===== src/rtl/fb_pkg.sv =====
// Frame-buffer geometry, write-path state encoding and address helpers
// shared by the write arbiter and the VGA address mapping.
package fb_pkg;

  localparam int unsigned X_W   = 8;
  localparam int unsigned Y_W   = 7;
  localparam int unsigned X_MAX = 159;
  localparam int unsigned Y_MAX = 119;
  localparam int unsigned A_W   = X_W + Y_W;

  typedef enum logic [1:0] {
    ARB      = 2'd0,
    CLR_WAIT = 2'd1,
    CLR_RUN  = 2'd2
  } state_t;

  function automatic logic [A_W-1:0] fb_addr(input logic [Y_W-1:0] y,
                                             input logic [X_W-1:0] x);
    return {y, x};
  endfunction

  function automatic logic fb_in_range(input logic [X_W-1:0] x,
                                       input logic [Y_W-1:0] y);
    return (x <= X_W'(X_MAX)) && (y <= Y_W'(Y_MAX));
  endfunction

endpackage


===== src/rtl/fb_write_arbiter_if.sv =====
// Requester, clear-control, vsync and frame-buffer write signals of the
// write arbiter; slave is the arbiter side, master the surrounding system.
interface fb_write_arbiter_if;
  import fb_pkg::*;

  logic           R0_VALID;
  logic [X_W-1:0] R0_X;
  logic [Y_W-1:0] R0_Y;
  logic           R0_DATA;
  logic           R0_READY;
  logic           R1_VALID;
  logic [X_W-1:0] R1_X;
  logic [Y_W-1:0] R1_Y;
  logic           R1_DATA;
  logic           R1_READY;
  logic           CLEAR_START;
  logic           CLEAR_VALUE;
  logic           CLEAR_BUSY;
  logic           CLEAR_DONE;
  logic           VGA_VS;
  logic           FB_WE;
  logic [A_W-1:0] FB_WADDR;
  logic           FB_WDATA;

  modport slave (
    input  R0_VALID, R0_X, R0_Y, R0_DATA,
    input  R1_VALID, R1_X, R1_Y, R1_DATA,
    input  CLEAR_START, CLEAR_VALUE, VGA_VS,
    output R0_READY, R1_READY, CLEAR_BUSY, CLEAR_DONE,
    output FB_WE, FB_WADDR, FB_WDATA
  );

  modport master (
    output R0_VALID, R0_X, R0_Y, R0_DATA,
    output R1_VALID, R1_X, R1_Y, R1_DATA,
    output CLEAR_START, CLEAR_VALUE, VGA_VS,
    input  R0_READY, R1_READY, CLEAR_BUSY, CLEAR_DONE,
    input  FB_WE, FB_WADDR, FB_WDATA
  );

endinterface


===== src/rtl/fb_rr_arb2.sv =====
// Two-requester round-robin arbiter; the pointer names the requester that
// wins a tie and flips to the other side after every grant.
module fb_rr_arb2 (
  input  logic       CLK,
  input  logic       RESET,
  input  logic       i_en,
  input  logic [1:0] i_valid,
  output logic [1:0] o_grant
);

  logic r_ptr;
  logic w_g0;
  logic w_g1;

  assign w_g0    = i_en & i_valid[0] & (~i_valid[1] | ~r_ptr);
  assign w_g1    = i_en & i_valid[1] & (~i_valid[0] |  r_ptr);
  assign o_grant = {w_g1, w_g0};

  always_ff @(posedge CLK) begin
    if (RESET)     r_ptr <= 1'b0;
    else if (w_g0) r_ptr <= 1'b1;
    else if (w_g1) r_ptr <= 1'b0;
  end

endmodule


===== src/rtl/fb_write_arbiter.sv =====
// Single write port of the 1-bit frame buffer: round-robin pixel writes from
// two requesters plus a whole-buffer clear engine, optionally vblank-aligned.
module fb_write_arbiter
  import fb_pkg::*;
#(
  parameter int unsigned WAIT_VBLANK = 1
) (
  input logic               CLK,
  input logic               RESET,
  fb_write_arbiter_if.slave bus
);

  state_t         r_state;
  logic [X_W-1:0] r_cx;
  logic [Y_W-1:0] r_cy;
  logic           r_val;
  logic           r_vs;
  logic           r_we;
  logic [A_W-1:0] r_waddr;
  logic           r_wdata;
  logic           r_done;

  logic           w_en;
  logic [1:0]     w_grant;
  logic           w_vs_fall;
  logic           w_x_last;
  logic           w_y_last;

  // Reset gates READY so requesters see no acceptance while held in reset.
  assign w_en      = (r_state == ARB) & ~RESET;
  assign w_vs_fall = r_vs & ~bus.VGA_VS;
  assign w_x_last  = (r_cx == X_W'(X_MAX));
  assign w_y_last  = (r_cy == Y_W'(Y_MAX));

  fb_rr_arb2 u_arb (
    .CLK     (CLK),
    .RESET   (RESET),
    .i_en    (w_en),
    .i_valid ({bus.R1_VALID, bus.R0_VALID}),
    .o_grant (w_grant)
  );

  assign bus.R0_READY   = w_grant[0];
  assign bus.R1_READY   = w_grant[1];
  assign bus.CLEAR_BUSY = (r_state != ARB);
  assign bus.CLEAR_DONE = r_done;
  assign bus.FB_WE      = r_we;
  assign bus.FB_WADDR   = r_waddr;
  assign bus.FB_WDATA   = r_wdata;

  always_ff @(posedge CLK) begin
    if (RESET) begin
      r_state <= ARB;
      r_cx    <= '0;
      r_cy    <= '0;
      r_val   <= 1'b0;
      r_vs    <= 1'b1;
      r_we    <= 1'b0;
      r_waddr <= '0;
      r_wdata <= 1'b0;
      r_done  <= 1'b0;
    end else begin
      r_vs   <= bus.VGA_VS;
      r_we   <= 1'b0;
      r_done <= 1'b0;
      case (r_state)
        ARB: begin
          // Out-of-range requests are still granted (consumed) but never written.
          if (w_grant[0] && fb_in_range(bus.R0_X, bus.R0_Y)) begin
            r_we    <= 1'b1;
            r_waddr <= fb_addr(bus.R0_Y, bus.R0_X);
            r_wdata <= bus.R0_DATA;
          end else if (w_grant[1] && fb_in_range(bus.R1_X, bus.R1_Y)) begin
            r_we    <= 1'b1;
            r_waddr <= fb_addr(bus.R1_Y, bus.R1_X);
            r_wdata <= bus.R1_DATA;
          end
          if (bus.CLEAR_START) begin
            r_state <= (WAIT_VBLANK != 0) ? CLR_WAIT : CLR_RUN;
            r_val   <= bus.CLEAR_VALUE;
            r_cx    <= '0;
            r_cy    <= '0;
          end
        end
        CLR_WAIT: begin
          if (w_vs_fall) r_state <= CLR_RUN;
        end
        CLR_RUN: begin
          r_we    <= 1'b1;
          r_waddr <= fb_addr(r_cy, r_cx);
          r_wdata <= r_val;
          if (w_x_last) begin
            r_cx <= '0;
            if (w_y_last) begin
              r_cy    <= '0;
              r_state <= ARB;
              r_done  <= 1'b1;
            end else begin
              r_cy <= r_cy + Y_W'(1);
            end
          end else begin
            r_cx <= r_cx + X_W'(1);
          end
        end
        default: r_state <= ARB;
      endcase
    end
  end

endmodule


===== src/flat_wrapper.sv =====
// flat-port wrapper written by rule: the top's interface ports become plain ports
module fb_write_arbiter_flat import fb_pkg::*;
#(
  parameter int unsigned WAIT_VBLANK = 1
)
  (CLK, RESET, bus_R0_VALID, bus_R0_X, bus_R0_Y, bus_R0_DATA, bus_R1_VALID, bus_R1_X, bus_R1_Y, bus_R1_DATA, bus_CLEAR_START, bus_CLEAR_VALUE, bus_VGA_VS, bus_R0_READY, bus_R1_READY, bus_CLEAR_BUSY, bus_CLEAR_DONE, bus_FB_WE, bus_FB_WADDR, bus_FB_WDATA);
  fb_write_arbiter_if bus_i ();
  input logic CLK;
  input logic RESET;
  input wire logic [$bits(bus_i.R0_VALID)-1:0] bus_R0_VALID;
  input wire logic [$bits(bus_i.R0_X)-1:0] bus_R0_X;
  input wire logic [$bits(bus_i.R0_Y)-1:0] bus_R0_Y;
  input wire logic [$bits(bus_i.R0_DATA)-1:0] bus_R0_DATA;
  input wire logic [$bits(bus_i.R1_VALID)-1:0] bus_R1_VALID;
  input wire logic [$bits(bus_i.R1_X)-1:0] bus_R1_X;
  input wire logic [$bits(bus_i.R1_Y)-1:0] bus_R1_Y;
  input wire logic [$bits(bus_i.R1_DATA)-1:0] bus_R1_DATA;
  input wire logic [$bits(bus_i.CLEAR_START)-1:0] bus_CLEAR_START;
  input wire logic [$bits(bus_i.CLEAR_VALUE)-1:0] bus_CLEAR_VALUE;
  input wire logic [$bits(bus_i.VGA_VS)-1:0] bus_VGA_VS;
  output wire logic [$bits(bus_i.R0_READY)-1:0] bus_R0_READY;
  output wire logic [$bits(bus_i.R1_READY)-1:0] bus_R1_READY;
  output wire logic [$bits(bus_i.CLEAR_BUSY)-1:0] bus_CLEAR_BUSY;
  output wire logic [$bits(bus_i.CLEAR_DONE)-1:0] bus_CLEAR_DONE;
  output wire logic [$bits(bus_i.FB_WE)-1:0] bus_FB_WE;
  output wire logic [$bits(bus_i.FB_WADDR)-1:0] bus_FB_WADDR;
  output wire logic [$bits(bus_i.FB_WDATA)-1:0] bus_FB_WDATA;
  assign bus_i.R0_VALID = bus_R0_VALID;
  assign bus_i.R0_X = bus_R0_X;
  assign bus_i.R0_Y = bus_R0_Y;
  assign bus_i.R0_DATA = bus_R0_DATA;
  assign bus_i.R1_VALID = bus_R1_VALID;
  assign bus_i.R1_X = bus_R1_X;
  assign bus_i.R1_Y = bus_R1_Y;
  assign bus_i.R1_DATA = bus_R1_DATA;
  assign bus_i.CLEAR_START = bus_CLEAR_START;
  assign bus_i.CLEAR_VALUE = bus_CLEAR_VALUE;
  assign bus_i.VGA_VS = bus_VGA_VS;
  assign bus_R0_READY = bus_i.R0_READY;
  assign bus_R1_READY = bus_i.R1_READY;
  assign bus_CLEAR_BUSY = bus_i.CLEAR_BUSY;
  assign bus_CLEAR_DONE = bus_i.CLEAR_DONE;
  assign bus_FB_WE = bus_i.FB_WE;
  assign bus_FB_WADDR = bus_i.FB_WADDR;
  assign bus_FB_WDATA = bus_i.FB_WDATA;
  fb_write_arbiter #(.WAIT_VBLANK(WAIT_VBLANK)) u_core (.CLK(CLK), .RESET(RESET), .bus(bus_i));
endmodule

===== config.mk =====
export PLATFORM = asap7
export DESIGN_NAME = fb_write_arbiter_flat
export DESIGN_NICKNAME = d
export VERILOG_FILES = /design/src/rtl/fb_pkg.sv /design/src/rtl/fb_write_arbiter_if.sv /design/src/rtl/fb_rr_arb2.sv /design/src/rtl/fb_write_arbiter.sv /design/src/flat_wrapper.sv
export SDC_FILE = /design/constraint.sdc
export NUM_CORES = 1
export LEC_CHECK = 0
export BUFFER_PORTS_ARGS = -buffer_cell BUFx2_ASAP7_75t_R
export CAP_MARGIN = 40
export CORE_MARGIN = 0.75
export CORE_UTILIZATION = 50
export CORNER = WC
export CTS_CLUSTER_SIZE = 12
export DETAILED_ROUTE_END_ITERATION = 10
export PLACE_DENSITY = 0.81
export SLEW_MARGIN = 20
export SYNTH_ARGS = -nofsm -noshare
export SYNTH_HDL_FRONTEND = slang
export SYNTH_SLANG_ARGS = --single-unit
export TNS_END_PERCENT = 30

===== constraint.sdc =====
# times in ps, capacitances in fF
create_clock -name CLK -period 405 [get_ports CLK]
set_input_delay 60.75 -clock CLK [delete_from_list [all_inputs] [get_ports CLK]]
set_output_delay 60.75 -clock CLK [all_outputs]
set_load 1 [all_outputs]

Word-level counts from Yosys, hierarchy flattened
Cells that the tools add are included.
{ "classes": {"n_eq_ne": 9, "n_lt_le_gt_ge": 4, "n_addsub": 2, "n_reduce_logical": 14, "bitwise_logic": 15, "mux": 24} }
{ "op_table": {"columns": ["cell", "count"], "rows": [
  ["$mux W15", 2],
  ["$pmux W15 S2", 1],
  ["$mux W7", 3],
  ["$le A8 B8 Y1 const B", 2],
  ["$mux W8", 2],
  ["$pmux W8 S2", 1],
  ["$le A7 B7 Y1 const B", 2],
  ["$pmux W7 S2", 1],
  ["$add A8 B1 Y8 const B", 1],
  ["$eq A8 B8 Y1 const B", 1],
  ["$mux W2", 4],
  ["$add A7 B1 Y7 const B", 1],
  ["$eq A7 B7 Y1 const B", 1],
  ["$mux W1", 7],
  ["$not A1 Y1", 7],
  ["$and A1 B1 Y1", 6],
  ["$ne A2 B1 Y1 const B", 3],
  ["$pmux W2 S3", 1],
  ["$reduce_and A2 Y1", 3],
  ["$reduce_bool A2 Y1", 3],
  ["$logic_and A1 B1 Y1", 4],
  ["$pmux W1 S2", 2],
  ["$reduce_and A4 Y1", 1],
  ["$ne A3 B3 Y1 const B", 1],
  ["other kinds (7)", 8]
]} }
{ "totals": {"elab_cells": 78, "out_inout_bits": 21, "regBits": 38} }

Longest topological paths before layout
Gate-level depths: netlist (run 1).
{ "depth": {"word_depth": 8, "ltp_mapped": 7, "depth_no_buf": 5} }

Cells and area by module
From an unflattened synthesis (run 1), not the netlist that was laid out.
{ "hier_totals": {"cells_unflattened": 263, "area_unflattened_um2": 31.041} }
{ "modules_own_cells": {"columns": ["module", "area_each_um2", "seq_area_each_um2", "cells_per_inst", "instances"], "rows": [
  ["fb_write_arbiter", 29.758, 10.789, 251, 1],
  ["fb_rr_arb2", 1.283, 0.292, 12, 1]
]} }

Worst setup path before layout (run 1)
No wires, ideal clock.
{ "synth_path": {"kind": "register -> register", "start": "register u_core.r_state[0]", "end": "register u_core.r_waddr[7], in the netlist u_core.bus.FB_WADDR[7]", "required_ps": 375.6, "synth_period_minus_slack_ps": 420.1, "n_path_buf": 2, "arrival_ps": 390.6, "path_stages_with_launch": 8, "setup_slack_ps": -15.1, "cell_sequence": "DFFHQNx1 -> BUFx6f -> NAND2x2 -> OR4x1 -> OR3x2 -> NAND2x2 -> BUFx3 -> AO221x2"} }
{ "synth_via": {"elab_chain_len": 7, "elab_cells_between_ends": 14, "classes_between": "2 x eq/ne; 2 x mux; 5 x bitwise; 5 x reduce/logical"} }
{ "synth_rtl": {"columns": ["element", "line_no", "rtl"], "rows": [
  ["from (decl)", "fb_write_arbiter.sv:13", "state_t r_state;"],
  ["from (signal assigned)", "fb_write_arbiter.sv:79", "r_state <= (WAIT_VBLANK != 0) ? CLR_WAIT : CLR_RUN;"],
  ["$logic_not A2 Y1", "fb_write_arbiter.sv:30, fb_write_arbiter.sv:66", null],
  ["$and A1 B1 Y1", "fb_write_arbiter.sv:30", "assign w_en = (r_state == ARB) & ~RESET;"],
  ["$and A1 B1 Y1 (on tied branches) (2 in a row)", "fb_rr_arb2.sv:15, fb_rr_arb2.sv:16", null],
  ["$logic_and A1 B1 Y1 (on tied branches)", "fb_write_arbiter.sv:69, fb_write_arbiter.sv:73", null],
  ["$mux W15 or $ne A3 B3 Y1 (tied branches)", null, null],
  ["$pmux W15 S2 or $reduce_and A2 Y1 (tied branches)", null, null],
  ["to (signal assigned)", "fb_write_arbiter.sv:71", "r_waddr <= fb_addr(bus.R0_Y, bus.R0_X);"],
  ["to (signal assigned)", "fb_write_arbiter.sv:75", "r_waddr <= fb_addr(bus.R1_Y, bus.R1_X);"],
  ["to (signal assigned)", "fb_write_arbiter.sv:90", "r_waddr <= fb_addr(r_cy, r_cx);"],
  ["to (decl)", "fb_write_arbiter.sv:19", "logic [A_W-1:0] r_waddr;"]
]} }
Several ways; a longest one is shown, not always the timed one.
A chain may end at the register's enable or synchronous reset.

Worst setup path in the final report (run 1)
{ "layout_path": {"start": "register u_core.r_state[1]", "end": "output bus_R1_READY"} }
{ "layout_via": {"elab_chain_len": 4} }
{ "layout_rtl": {"columns": ["element", "line_no", "rtl"], "rows": [
  ["$logic_not A2 Y1", "fb_write_arbiter.sv:30", null],
  ["$and A1 B1 Y1", "fb_write_arbiter.sv:30", null],
  ["$and A1 B1 Y1 (2 in a row)", "fb_rr_arb2.sv:16", "assign w_g1 = i_en & i_valid[1] & (~i_valid[0] | r_ptr);"],
  ["to (decl)", "flat_wrapper.sv:22", "output wire logic [$bits(bus_i.R1_READY)-1:0] bus_R1_READY;"]
]} }
No other way between the ends.

==> results of run 1 <==
synthesized netlist by cell type:
library cell           n  share of area, %
AND2x2_ASAP7_75t_R     6               1.5
AND4x1_ASAP7_75t_R    21               6.2
AND5x1_ASAP7_75t_R    20               6.8
AO21x1_ASAP7_75t_R    28               7.1
AO221x1_ASAP7_75t_R    2              0.85
AO221x2_ASAP7_75t_R   14               6.5
AO32x1_ASAP7_75t_R     3               1.0
AOI211x1_ASAP7_75t_R   3               1.5
AOI21x1_ASAP7_75t_R    3               1.0
AOI22x1_ASAP7_75t_R    1              0.42
BUFx2_ASAP7_75t_R     27               5.7
BUFx3_ASAP7_75t_R      1              0.25
BUFx6f_ASAP7_75t_R     2              0.85
DFFHQNx1_ASAP7_75t_R  38                32
INVx1_ASAP7_75t_R     37               4.7
NAND2x1_ASAP7_75t_R    9               2.3
NAND2x2_ASAP7_75t_R    2              0.85
NAND3x2_ASAP7_75t_R    1              0.85
NOR2x1_ASAP7_75t_R    25               6.4
NOR3x1_ASAP7_75t_R     2              0.93
OA211x2_ASAP7_75t_R    6               2.0
OA21x2_ASAP7_75t_R    10               3.0
OAI21x1_ASAP7_75t_R    6               2.0
OR2x2_ASAP7_75t_R      3              0.76
OR3x1_ASAP7_75t_R      6               1.5
OR3x2_ASAP7_75t_R      1              0.30
OR4x1_ASAP7_75t_R      4               1.2
OR5x1_ASAP7_75t_R      2              0.68
XNOR2x2_ASAP7_75t_R    1              0.47
registers in the layout (all words and copies together) (netlist names):
| register | flops |
|---|---|
| u_core.r_val | 1 |
| u_core.r_cy | 7 |
| u_core.r_state | 2 |
| u_core.u_arb.r_ptr | 1 |
| u_core.bus.FB_WDATA | 1 |
| u_core.bus.FB_WE | 1 |
| u_core.r_cx | 8 |
| u_core.r_vs | 1 |
| u_core.bus.FB_WADDR | 15 |
| u_core.bus.CLEAR_DONE | 1 |
stage by stage:
step / util (%) / TNS, ps / setup slack [ps] / instance area (sq um)
after global placement: 60.3 / 0 / 12.7 / 40.4
after CTS: 62.2 / -1.55 / -1.55 / 41.6
after detailed placement: 60.3 / 0 / 5.33 / 40.4
after global routing: 62.8 / -174 / -16.8 / 42.0
final: 62.8 / -36.5 / -4.59 / 42.0
after floorplan: - / -139 / -11.8 / 34.5
worst max-delay path, stage by stage, from the launching register on:
cell and delay, ps:
DFFHQNx1_ASAP7_75t_R 104, NAND2x2_ASAP7_75t_R 27, OR4x1_ASAP7_75t_R 69, BUFx3_ASAP7_75t_R 36, INVx2_ASAP7_75t_R 10, BUFx3_ASAP7_75t_R 22
timing repair:
| action | in CTS | in global routing |
|---|---|---|
| pin swaps | 4 | 3 |
| cloned | 0 | 1 |
| resized for setup | 11 | 8 |
| setup buffers | 5 | 1 |
| endpoints found under the setup margin | 12 | 20 |
cells in the final DEF (no fill, tap or decap), drive strengths merged, types with 4 or more instances in the layout:
cell / Yosys / final
AND4: 21 / 21
INV: 37 / 40
OA211: 6 / 6
NOR2: 25 / 25
AND2: 6 / 6
NAND2: 11 / 12
OAI21: 6 / 6
BUF: 30 / 99
AND5: 20 / 20
OR3: 7 / 7
DFFHQN: 38 / 38
AO221: 16 / 16
AO21: 28 / 28
OR4: 4 / 4
OA21: 10 / 10
logic make-up after synthesis:
kind of cell	after synthesis	synth area share, %
AND/OR/NAND/NOR	102	30.3
AO/OA/AOI/OAI	76	25.5
buffers and inverters	67	11.5
flip-flops	38	32.2
XOR/XNOR	1	0.466
layer usage:
metal / GRT usage [%] / share of wire (%) / vias to the layer above
M1: - / - / 1178
M2: 22.4 / 35 / 1574
M3: 19.9 / 50 / 232
M4: 2.81 / 10 / 49
M5: 3.86 / 4.7 / 0
M6: 0 / 0 / 0
M7: 0 / 0 / -
cell type report:
class,instances,area [sq um]
fillers,369,24.9
multi-input cells,180,19.6
well taps,60,1.75
clock inverters,3,0.248
flip-flops and latches,38,11.1
inverters,37,1.65
repair buffers,94,7.33
clock buffers,5,0.365
power by group:
group / total, uW / leakage [uW] / switching, uW / internal [uW]
clock network: 45.4 / 0.00860 / 32.2 / 13.1
logic: 55.3 / 0.409 / 27.4 / 27.5
registers: 96.9 / 0.100 / 1.88 / 95.0
total: 198 / 0.518 / 61.5 / 136
worst max-delay path by stage:
| stage | to | from | slack (ps) |
|---|---|---|---|
| 2_1_floorplan | u_core.bus.FB_WADDR[7]$_SDFFE_PP0P_ | u_core.r_state[0]$_SDFFE_PP0P_ | -12 |
| 3_3_place_gp | u_core.bus.FB_WADDR[13]$_SDFFE_PP0P_ | u_core.r_state[1]$_SDFFE_PP0P_ | 13 |
| 3_5_place_dp | u_core.bus.FB_WADDR[6]$_SDFFE_PP0P_ | u_core.r_state[1]$_SDFFE_PP0P_ | 5 |
| 4_1_cts | bus_R1_READY | u_core.r_state[0]$_SDFFE_PP0P_ | -2 |
| 5_1_grt | bus_R1_READY | u_core.r_state[1]$_SDFFE_PP0P_ | -17 |
| 6_report | bus_R1_READY | u_core.r_state[1]$_SDFFE_PP0P_ | -5 |
==> impl_summary.txt, run 1 <==
----------------------------------------------------
[Drt]
  Number of routed nets with antenna violations ... 0
  Detail-routed via count per cell ... ~7.3
  Final routed wirelength across all metal layers ... approximately 800 um
  Amount of wire on M3 after detailed routing ... slightly below 400 um
  Wire length the detailed router placed on M2 ... 276 um
  Via count of the routed design ... around 3000
  Final routed wire length divided by cell count ... between 1.5 and 2 um
  Number of iterations in the first detailed-routing pass ... 4
  M4 wire length ... 82 um
  DRC viols ... 0
  Violation count after the first detailed-routing iteration ... ~110

[Clock network]
  Latest clock arrival within the worst-skew pair ... 82 ps
  Root Buffer Master ... BUFx2_ASAP7_75t_R
  CTS Hold Buffers Added ... 0
  CTS tree ... built
  Inserted Clock Buffers ... 5
  Clk buf depth ... 2
  Num Clock Sinks ... 38
  Clock input transition at the sequential cells of the worst setup and hold paths ... ~60 ps
  Number of H-tree branching levels ... 2

[Setup path]
  Worst R2R Path Depth ... 6
  Worst r2r dst ... u_core.bus.FB_WADDR[9]$_SDFFE_PP0P_
  Data required time at the worst endpoint ... about 340 ps
  Worst reg2reg startpoint ... u_core.r_state[1]$_SDFFE_PP0P_
  Crit. End Element ... primary output
  Classification of the worst setup path ... flop to primary output
  Critical Path Source Type ... flop
  CP Data Arrival Time ... between 300 and 400 ps
  Register-to-register setup slack ... -3 ps
  Maximum fanout along the worst path ... 3

[Placement]
  GPL Wtd Cong ... approximately 0.6
  PortBufs ... approximately 60
  Dpl cells ... between 400 and 500
  HPWL reported at the end of detailed placement ... 598 um

[Logic synthesis]
  Area of the mapped netlist ... 34.4 sq um
  Sequential element share of the synthesized area ... about 32%
  Synthesized flop and latch total ... 38
  Distinct cells, synth ... 29
  Warning count from the yosys run ... 1
  Cells after synthesis ... about 280
  Net count after synthesis ... approximately 320
  Mean instance size in the synthesized netlist ... 0.121 sq um

[Finish]
  Net count reported at finish ... between 300 and 400
  Layout cell share with drive strength beyond 1 ... about 42%
  Non-filler cells in the finished layout ... 417
  Ant. Diodes ... 0
  Synth-to-layout area growth ... 22.2%

[Hold path]
  Hold path startpoint ... bus_VGA_VS
  Class of the most critical hold timing path ... input port to flop
  Count of cells along the worst hold path ... 2
  Terminating pin of the worst hold path ... u_core.r_vs$_SDFF_PP1_

[Timing]
  Post-layout minimum cycle time ... roughly 410 ps
  Transition at the pin with the smallest max-transition slack ... between 150 and 200 ps
  RSZ-0062 raised after global routing ... yes
  Number of hold violations in the final report ... 0
  Worst relative slew slack ... a little over half
  Hold Worst Slack ... approximately 6.7 ps
  Final setup margin ... -4.59 ps
  Clk_skew ... about 8.6 ps
  Share of the clock period used by the worst path after layout ... 101%
  Maximum clock frequency ... between 2000 and 2500 MHz
  Max-slew violation count ... 0
  Number of setup violations in the final report ... 14

[Run]
  Number of violations of the max-capacitance limit ... 0

[Pwr]
  Static Leakage ... around 0.52 uW
  Overall power consumption ... around 200 uW
  Peak supply drop ... ~1400 uV
  Power density over the cells ... 4700 nW/um^2

[GRT]
  Global-route wire length before repair ... between 1000 and 1500 um
  Total Routing Usage GR ... between 10 and 15%
  Overall overflow remaining after global route ... 0
  Vias in the first global route ... between 2000 and 3000
  Pin count of the biggest net entering global routing ... 27

[Die]
  Placeable core region ... between 60 and 70 sq um
  Starting utilization of the core area ... slightly above 50%
  Die outline height ... ~9.8 um
  Width of the die ... roughly 9.8 um
  Boundary pin count ... 60
  Overall die area ... roughly 96 sq um
  Cell Rows ... 30

[Run status]
  Status ... complete, but fails checks
  Failing checks ... negative setup slack

----------------------------------------------------
Note: power is estimated with default switching activity, not from simulation.
==> inputs of run 2 (changes only) <==
- TNS_END_PERCENT: 30 -> 1
==> impl_summary.txt, run 2 (synthesized netlist as in run 1, its figures left out) <==
----------------------------------------------------
[Die]
  Placeable core region ... 66.9 sq um (unchanged)
  Boundary pin count ... 60 (unchanged)
  Cell Rows ... 30 (unchanged)
  Die outline height ... 9.79 um (unchanged)
  Starting utilization of the core area ... 51.4% (unchanged)
  Overall die area ... 95.9 sq um (unchanged)
  Width of the die ... 9.79 um (unchanged)

[Setup path]
  Data required time at the worst endpoint ... 344 ps (about the same)
  CP Data Arrival Time ... 347 ps (about the same)
  Max incr delay on CP ... 104 ps (about the same)
  Crit-path cells ... NAND2x2, OR4x1, BUFx3, INVx2, BUFx3
  Crit. End Element ... primary output
  Critical Path Source Type ... flop
  Startpoint of the most critical setup path ... u_core.r_state[1]$_SDFFE_PP0P_
  Maximum fanout along the worst path ... 3 (unchanged)
  Worst reg2reg startpoint ... u_core.r_state[1]$_SDFFE_PP0P_
  Classification of the worst setup path ... flop to primary output
  CP max stage cell ... DFFHQNx1_ASAP7_75t_R
  Worst path most repeated cell ... BUFx3_ASAP7_75t_R

[Clock network]
  Clock input transition at the sequential cells of the worst setup and hold paths ... 60 ps (about the same)
  Number of H-tree branching levels ... 2 (unchanged)
  Latest clock arrival within the worst-skew pair ... 82 ps (about the same)
  CTS Hold Buffers Added ... 0 (unchanged)
  Inserted Clock Buffers ... 5 (unchanged)
  Root Buffer Master ... BUFx2_ASAP7_75t_R
  CTS tree ... built
  Num Clock Sinks ... 38 (unchanged)
  Clk buf depth ... 2 (unchanged)

[Pwr]
  Overall power consumption ... 198 uW (about the same)
  Switch Pwr ... 61.3 uW (-0.40%)
  Fraction of power spent switching nets ... 31.0% (-0.11 points)
  Share of power burned in registers ... 49.1% (about the same)
  Peak supply drop ... 1420 uV (-0.19%)
  Clock network fraction of design power ... 22.9% (about the same)
  Combinational fraction of design power ... 28.0% (about the same)
  Int Pwr ... 136 uW (+0.12%)
  Static Leakage ... 0.518 uW (about the same)
  Power density over the cells ... 4710 nW/um^2 (about the same)

[Drt]
  DRC viols ... 0 (unchanged)
  Number of routed nets with antenna violations ... 0 (unchanged)
  Violation count after the first detailed-routing iteration ... 140 (+32%)
  Final routed wire length divided by cell count ... 1.90 um (-0.27%)
  Amount of wire on M3 after detailed routing ... 394 um (-1.0%)
  Final routed wirelength across all metal layers ... 789 um (-0.50%)
  Wire length the detailed router placed on M2 ... 275 um (-0.36%)
  Via count of the routed design ... 3021 (-0.40%)
  Number of iterations in the first detailed-routing pass ... 4 (unchanged)
  M4 wire length ... 82 um (unchanged)
  Detail-routed via count per cell ... 7.26 (-0.16%)

[Hold path]
  Class of the most critical hold timing path ... input port to flop
  Hold path startpoint ... bus_VGA_VS

[Timing]
  Share of the clock period used by the worst path after layout ... 101% (-0.34 points)
  Worst relative slew slack ... 52.7% (+0.31 points)
  Transition at the pin with the smallest max-transition slack ... 151 ps (-0.985 ps)
  Final setup margin ... -3.23 ps (+1.36 ps)
  Number of setup violations in the final report ... 1 (-13)
  Number of hold violations in the final report ... 0 (unchanged)
  Clk_skew ... 8.77 ps (+0.145 ps)
  Maximum clock frequency ... 2450 MHz (+0.33%)
  Post-layout minimum cycle time ... 408 ps (-1.36 ps)
  Max-slew violation count ... 0 (unchanged)
  RSZ-0062 raised after global routing ... yes

[GRT]
  Pin count of the biggest net entering global routing ... 27 (unchanged)
  Overall overflow remaining after global route ... 0 (unchanged)
  Global-route wire length before repair ... 1250 um (unchanged)
  Total Routing Usage GR ... 10.1% (unchanged)
  Vias in the first global route ... 2746 (unchanged)

[Finish]
  Commonest cells after routing, fill and taps aside ... BUFx2_ASAP7_75t_R (85), DFFHQNx1_ASAP7_75t_R (38), INVx1_ASAP7_75t_R (36), AO21x1_ASAP7_75t_R (28), NOR2x1_ASAP7_75t_R (24)
  Non-filler cells in the finished layout ... 416 (-0.24%)
  Flip-flop count of the largest register, all copies and words added ... 15 (unchanged)
  Synth-to-layout area growth ... 22.0%
  Net count reported at finish ... 394 (-0.25%)
  Ant. Diodes ... 0 (unchanged)
  Most frequent standard cell in the layout excluding fill and tap cells ... BUFx2_ASAP7_75t_R
  Layout cell share with drive strength beyond 1 ... 41.9% (-0.44 points)

[Placement]
  HPWL reported at the end of detailed placement ... 598 um (unchanged)
  Pre-CTS worst setup slack ... 5.33 ps (unchanged)
  Dpl cells ... 402 (unchanged)
  GPL Wtd Cong ... 0.587 (unchanged)
  PortBufs ... 59 (unchanged)

[Run status]
  Status ... complete, but fails checks
  Failing checks ... negative setup slack

[Run]
  Number of violations of the max-capacitance limit ... 0 (unchanged)

----------------------------------------------------
==> run 2: per-layer routing <==
metal | global-route usage (%) | vias to the layer above | part of all wire [%]
M1 | - | 1175 | -
M2 | 22.4 | 1581 | 35
M3 | 19.9 | 219 | 50
M4 | 2.81 | 46 | 10
M5 | 3.86 | 0 | 4.6
M6 | 0 | 0 | 0
M7 | 0 | - | 0
==> run 2: layout make-up <==
type                            count  area [sq um]
Multi-Input combinational cell    179          19.5
Timing Repair Buffer               94          7.38
Inverter                           37          1.63
Fill cell                         367          24.9
Sequential cell                    38          11.1
Clock buffer                        5         0.365
Tap cell                           60          1.75
Clock inverter                      3         0.248
==> run 2: repair_timing <==
item,4_1_cts,5_1_grt
setup buffers,5,1
endpoints found under the setup margin,12,20
pin swaps,4,10
gates resized for setup,11,8
==> run 2: power by group through the flow <==
stage | registers (uW) | clock network (uW) | logic [uW]
floorplan | 100 | 0 | 36.7
detailed placement | 101 | 0 | 51.3
global placement | 101 | 0 | 50.7
global route | 97.3 | 47.6 | 57.8
finish | 96.9 | 45.3 | 55.3
CTS | 96.9 | 44.8 | 53.8
==> run 2: worst paths after layout <==
| kind | endpoint | slack (ps) | depth (start not counted) |
|---|---|---|---|
| setup reg to reg | u_core.bus.FB_WADDR[3]$_SDFFE_PP0P_ | 3 | 6 |
| hold / removal | u_core.r_vs$_SDFF_PP1_ | 7 | 2 |
| hold reg to reg | u_core.r_state[1]$_SDFFE_PP0P_ | 100 | 2 |
| setup / recovery | bus_R1_READY | -3 | 5 |
==> run 2: critical path, delay by kind of cell (launching register included) <==
family / cells / cell delay, ps
simple gates: 2 / 95
buf+inv: 3 / 68
flops: 1 / 104
==> run 2: through the flow <==
stage | TNS [ps] | area, sq um | utilization [%] | hold WS, ps
floorplan | -139 | 34.5 | - | 77.1
global route | -120 | 42.0 | 62.7 | 1.27
CTS | -1.55 | 41.6 | 62.2 | 4.87
detailed placement | 0 | 40.4 | 60.3 | 105
global placement | 0 | 40.4 | 60.3 | 105
finish | -3.23 | 42.0 | 62.7 | 7.10
==> inputs of run 3 (changes only) <==
- SETUP_SLACK_MARGIN: not set -> 20.0
==> impl_summary.txt, run 3 (synthesized netlist as in run 1, its figures left out) <==
----------------------------------------------------
[Run status]
  Status ... complete, but fails checks
  Failing checks ... negative setup slack

[Finish]
  Post-layout instance area ... 42.2 sq um (+0.56%)
  Flip-flop count of the largest register, all copies and words added ... 15 (unchanged)
  Commonest cells after routing, fill and taps aside ... BUFx2_ASAP7_75t_R (84), DFFHQNx1_ASAP7_75t_R (38), INVx1_ASAP7_75t_R (35), AO21x1_ASAP7_75t_R (28), NOR2x1_ASAP7_75t_R (24)
  Net count reported at finish ... 394 (unchanged)
  Filler cell count in the final layout ... 367 (unchanged)
  Ant. Diodes ... 0 (unchanged)
  Most frequent standard cell in the layout excluding fill and tap cells ... BUFx2_ASAP7_75t_R
  Synth-to-layout area growth ... 22.7%
  End-of-flow core utilization ... 63.1% (+0.35 points)
  Layout cell share with drive strength beyond 1 ... 42.4% (+0.56 points)

[GRT]
  Pin count of the biggest net entering global routing ... 27 (unchanged)
  Global-route wire length before repair ... 1260 um (+0.80%)
  Total Routing Usage GR ... 10.1% (+0.067 points)
  Vias in the first global route ... 2758 (+0.44%)
  Overall overflow remaining after global route ... 0 (unchanged)

[Timing]
  Hold Worst Slack ... 6.86 ps (-0.244 ps)
  Share of the clock period used by the worst path after layout ... 101% (+0.14 points)
  RSZ-0062 raised after global routing ... yes
  Max-slew violation count ... 0 (unchanged)
  Number of setup violations in the final report ... 2 (+1)
  Transition at the pin with the smallest max-transition slack ... 152 ps (+0.389 ps)
  Final setup margin ... -3.81 ps (-0.573 ps)
  Clk_skew ... 8.32 ps (-0.451 ps)
  Post-layout minimum cycle time ... 409 ps (+0.573 ps)
  Worst relative slew slack ... 52.6% (-0.12 points)
  Number of hold violations in the final report ... 0 (unchanged)
  Maximum clock frequency ... 2450 MHz (-0.14%)

[Clock network]
  Clk buf depth ... 2 (unchanged)
  Number of H-tree branching levels ... 2 (unchanged)
  Num Clock Sinks ... 38 (unchanged)
  Clock input transition at the sequential cells of the worst setup and hold paths ... 60 ps (about the same)
  Root Buffer Master ... BUFx2_ASAP7_75t_R
  CTS tree ... built
  Latest clock arrival within the worst-skew pair ... 82 ps (about the same)
  Inserted Clock Buffers ... 5 (unchanged)

[Setup path]
  Critical Path Source Type ... flop
  CP Data Arrival Time ... 348 ps (about the same)
  Register-to-register setup slack ... -0.1 ps (-3 ps)
  Startpoint of the most critical setup path ... u_core.r_state[1]$_SDFFE_PP0P_
  Crit. End Element ... primary output
  Worst r2r dst ... u_core.bus.FB_WADDR[8]$_SDFFE_PP0P_
  Worst reg2reg startpoint ... u_core.r_state[1]$_SDFFE_PP0P_
  Data required time at the worst endpoint ... 344 ps (about the same)
  Classification of the worst setup path ... flop to primary output
  CP Capture Point ... bus_R1_READY
  Worst R2R Path Depth ... 5 (-1)
  Maximum fanout along the worst path ... 3 (unchanged)

[Drt]
  DRC viols ... 0 (unchanged)
  Detail-routed via count per cell ... 7.28 (+0.23%)
  Number of routed nets with antenna violations ... 0 (unchanged)
  Final routed wire length divided by cell count ... 1.92 um (+1.3%)
  Violation count after the first detailed-routing iteration ... 112 (-20%)
  Number of iterations in the first detailed-routing pass ... 4 (unchanged)
  Final routed wirelength across all metal layers ... 799 um (+1.3%)
  Via count of the routed design ... 3028 (+0.23%)

[Die]
  Width of the die ... 9.79 um (unchanged)
  Starting utilization of the core area ... 51.4% (unchanged)
  Boundary pin count ... 60 (unchanged)
  Overall die area ... 95.9 sq um (unchanged)
  Placeable core region ... 66.9 sq um (unchanged)
  Cell Rows ... 30 (unchanged)
  Die outline height ... 9.79 um (unchanged)

[Run]
  Number of violations of the max-capacitance limit ... 0 (unchanged)

[Placement]
  HPWL reported at the end of detailed placement ... 598 um (unchanged)
  PortBufs ... 59 (unchanged)
  Area after detailed placement ... 40.4 sq um (unchanged)
  GPL Wtd Cong ... 0.587 (unchanged)

[Pwr]
  Power density over the cells ... 4680 nW/um^2 (-0.57%)
  Static Leakage ... 0.522 uW (+0.77%)
  Peak supply drop ... 1420 uV (-0.40%)

[Hold path]
  Class of the most critical hold timing path ... input port to flop

----------------------------------------------------
run 3: metal layers:
layer,routed length [um],up-vias,track usage (%)
M1,-,1175,-
M2,279,1580,22.5
M3,403,228,20.2
M4,80,45,2.81
M5,35,0,3.68
M6,0,0,0
M7,0,-,0
run 3: worst min path at each step:
| stage | start | end | slack (ps) | cells past startpoint |
|---|---|---|---|---|
| floorplan | bus_VGA_VS | u_core.r_vs$_SDFF_PP1_ | 77 | 1 |
| global placement | bus_VGA_VS | u_core.r_vs$_SDFF_PP1_ | 105 | 2 |
| detailed placement | bus_VGA_VS | u_core.r_vs$_SDFF_PP1_ | 105 | 2 |
| CTS | bus_VGA_VS | u_core.r_vs$_SDFF_PP1_ | 5 | 2 |
| global route | bus_VGA_VS | u_core.r_vs$_SDFF_PP1_ | 1 | 2 |
| finish | bus_VGA_VS | u_core.r_vs$_SDFF_PP1_ | 7 | 2 |
run 3: metrics by stage:
stage          total power [uW]  instances  worst slack, ps  TNS (ps)
3_3_place_gp                151        402             12.7         0
4_1_cts                     196        415            -1.45     -1.45
6_report                    198        416            -3.81     -3.90
3_5_place_dp                152        402             5.33         0
2_1_floorplan               137        284            -11.8      -139
5_1_grt                     203        416            -17.1     -98.1
run 3: area by class of cell:
class | instances | area [sq um] | area share [%]
Multi-Input combinational cell | 179 | 19.7 | 46.7
Sequential cell | 38 | 11.1 | 26.3
Timing Repair Buffer | 94 | 7.42 | 17.6
Tap cell | 60 | 1.75 | 4.15
Inverter | 37 | 1.65 | 3.90
Clock buffer | 5 | 0.365 | 0.864
Clock inverter | 3 | 0.248 | 0.587
run 3: what timing repair did:
action | 4_1_cts | 5_1_grt
gates resized for setup | 20 | 3
pin swaps | 23 | 17
endpoints found under the setup margin | 19 | 36
setup buffers | 5 | 1
hold buffers | 0 | 0
run 3: worst max-delay path, stage by stage, from the launching register on:
cell,delay (ps)
DFFHQNx1_ASAP7_75t_R,104
NAND2x2_ASAP7_75t_R,27
OR4x1_ASAP7_75t_R,69
BUFx3_ASAP7_75t_R,36
INVx2_ASAP7_75t_R,10
BUFx3_ASAP7_75t_R,22
run 3: report_power, final:
group / internal (uW) / total, uW / leakage (uW) / switching [uW]
combinational: 27.8 / 55.5 / 0.413 / 27.3
clock: 13.1 / 45.1 / 0.00860 / 31.9
sequential: 94.9 / 96.9 / 0.100 / 1.87
total: 136 / 198 / 0.522 / 61.1
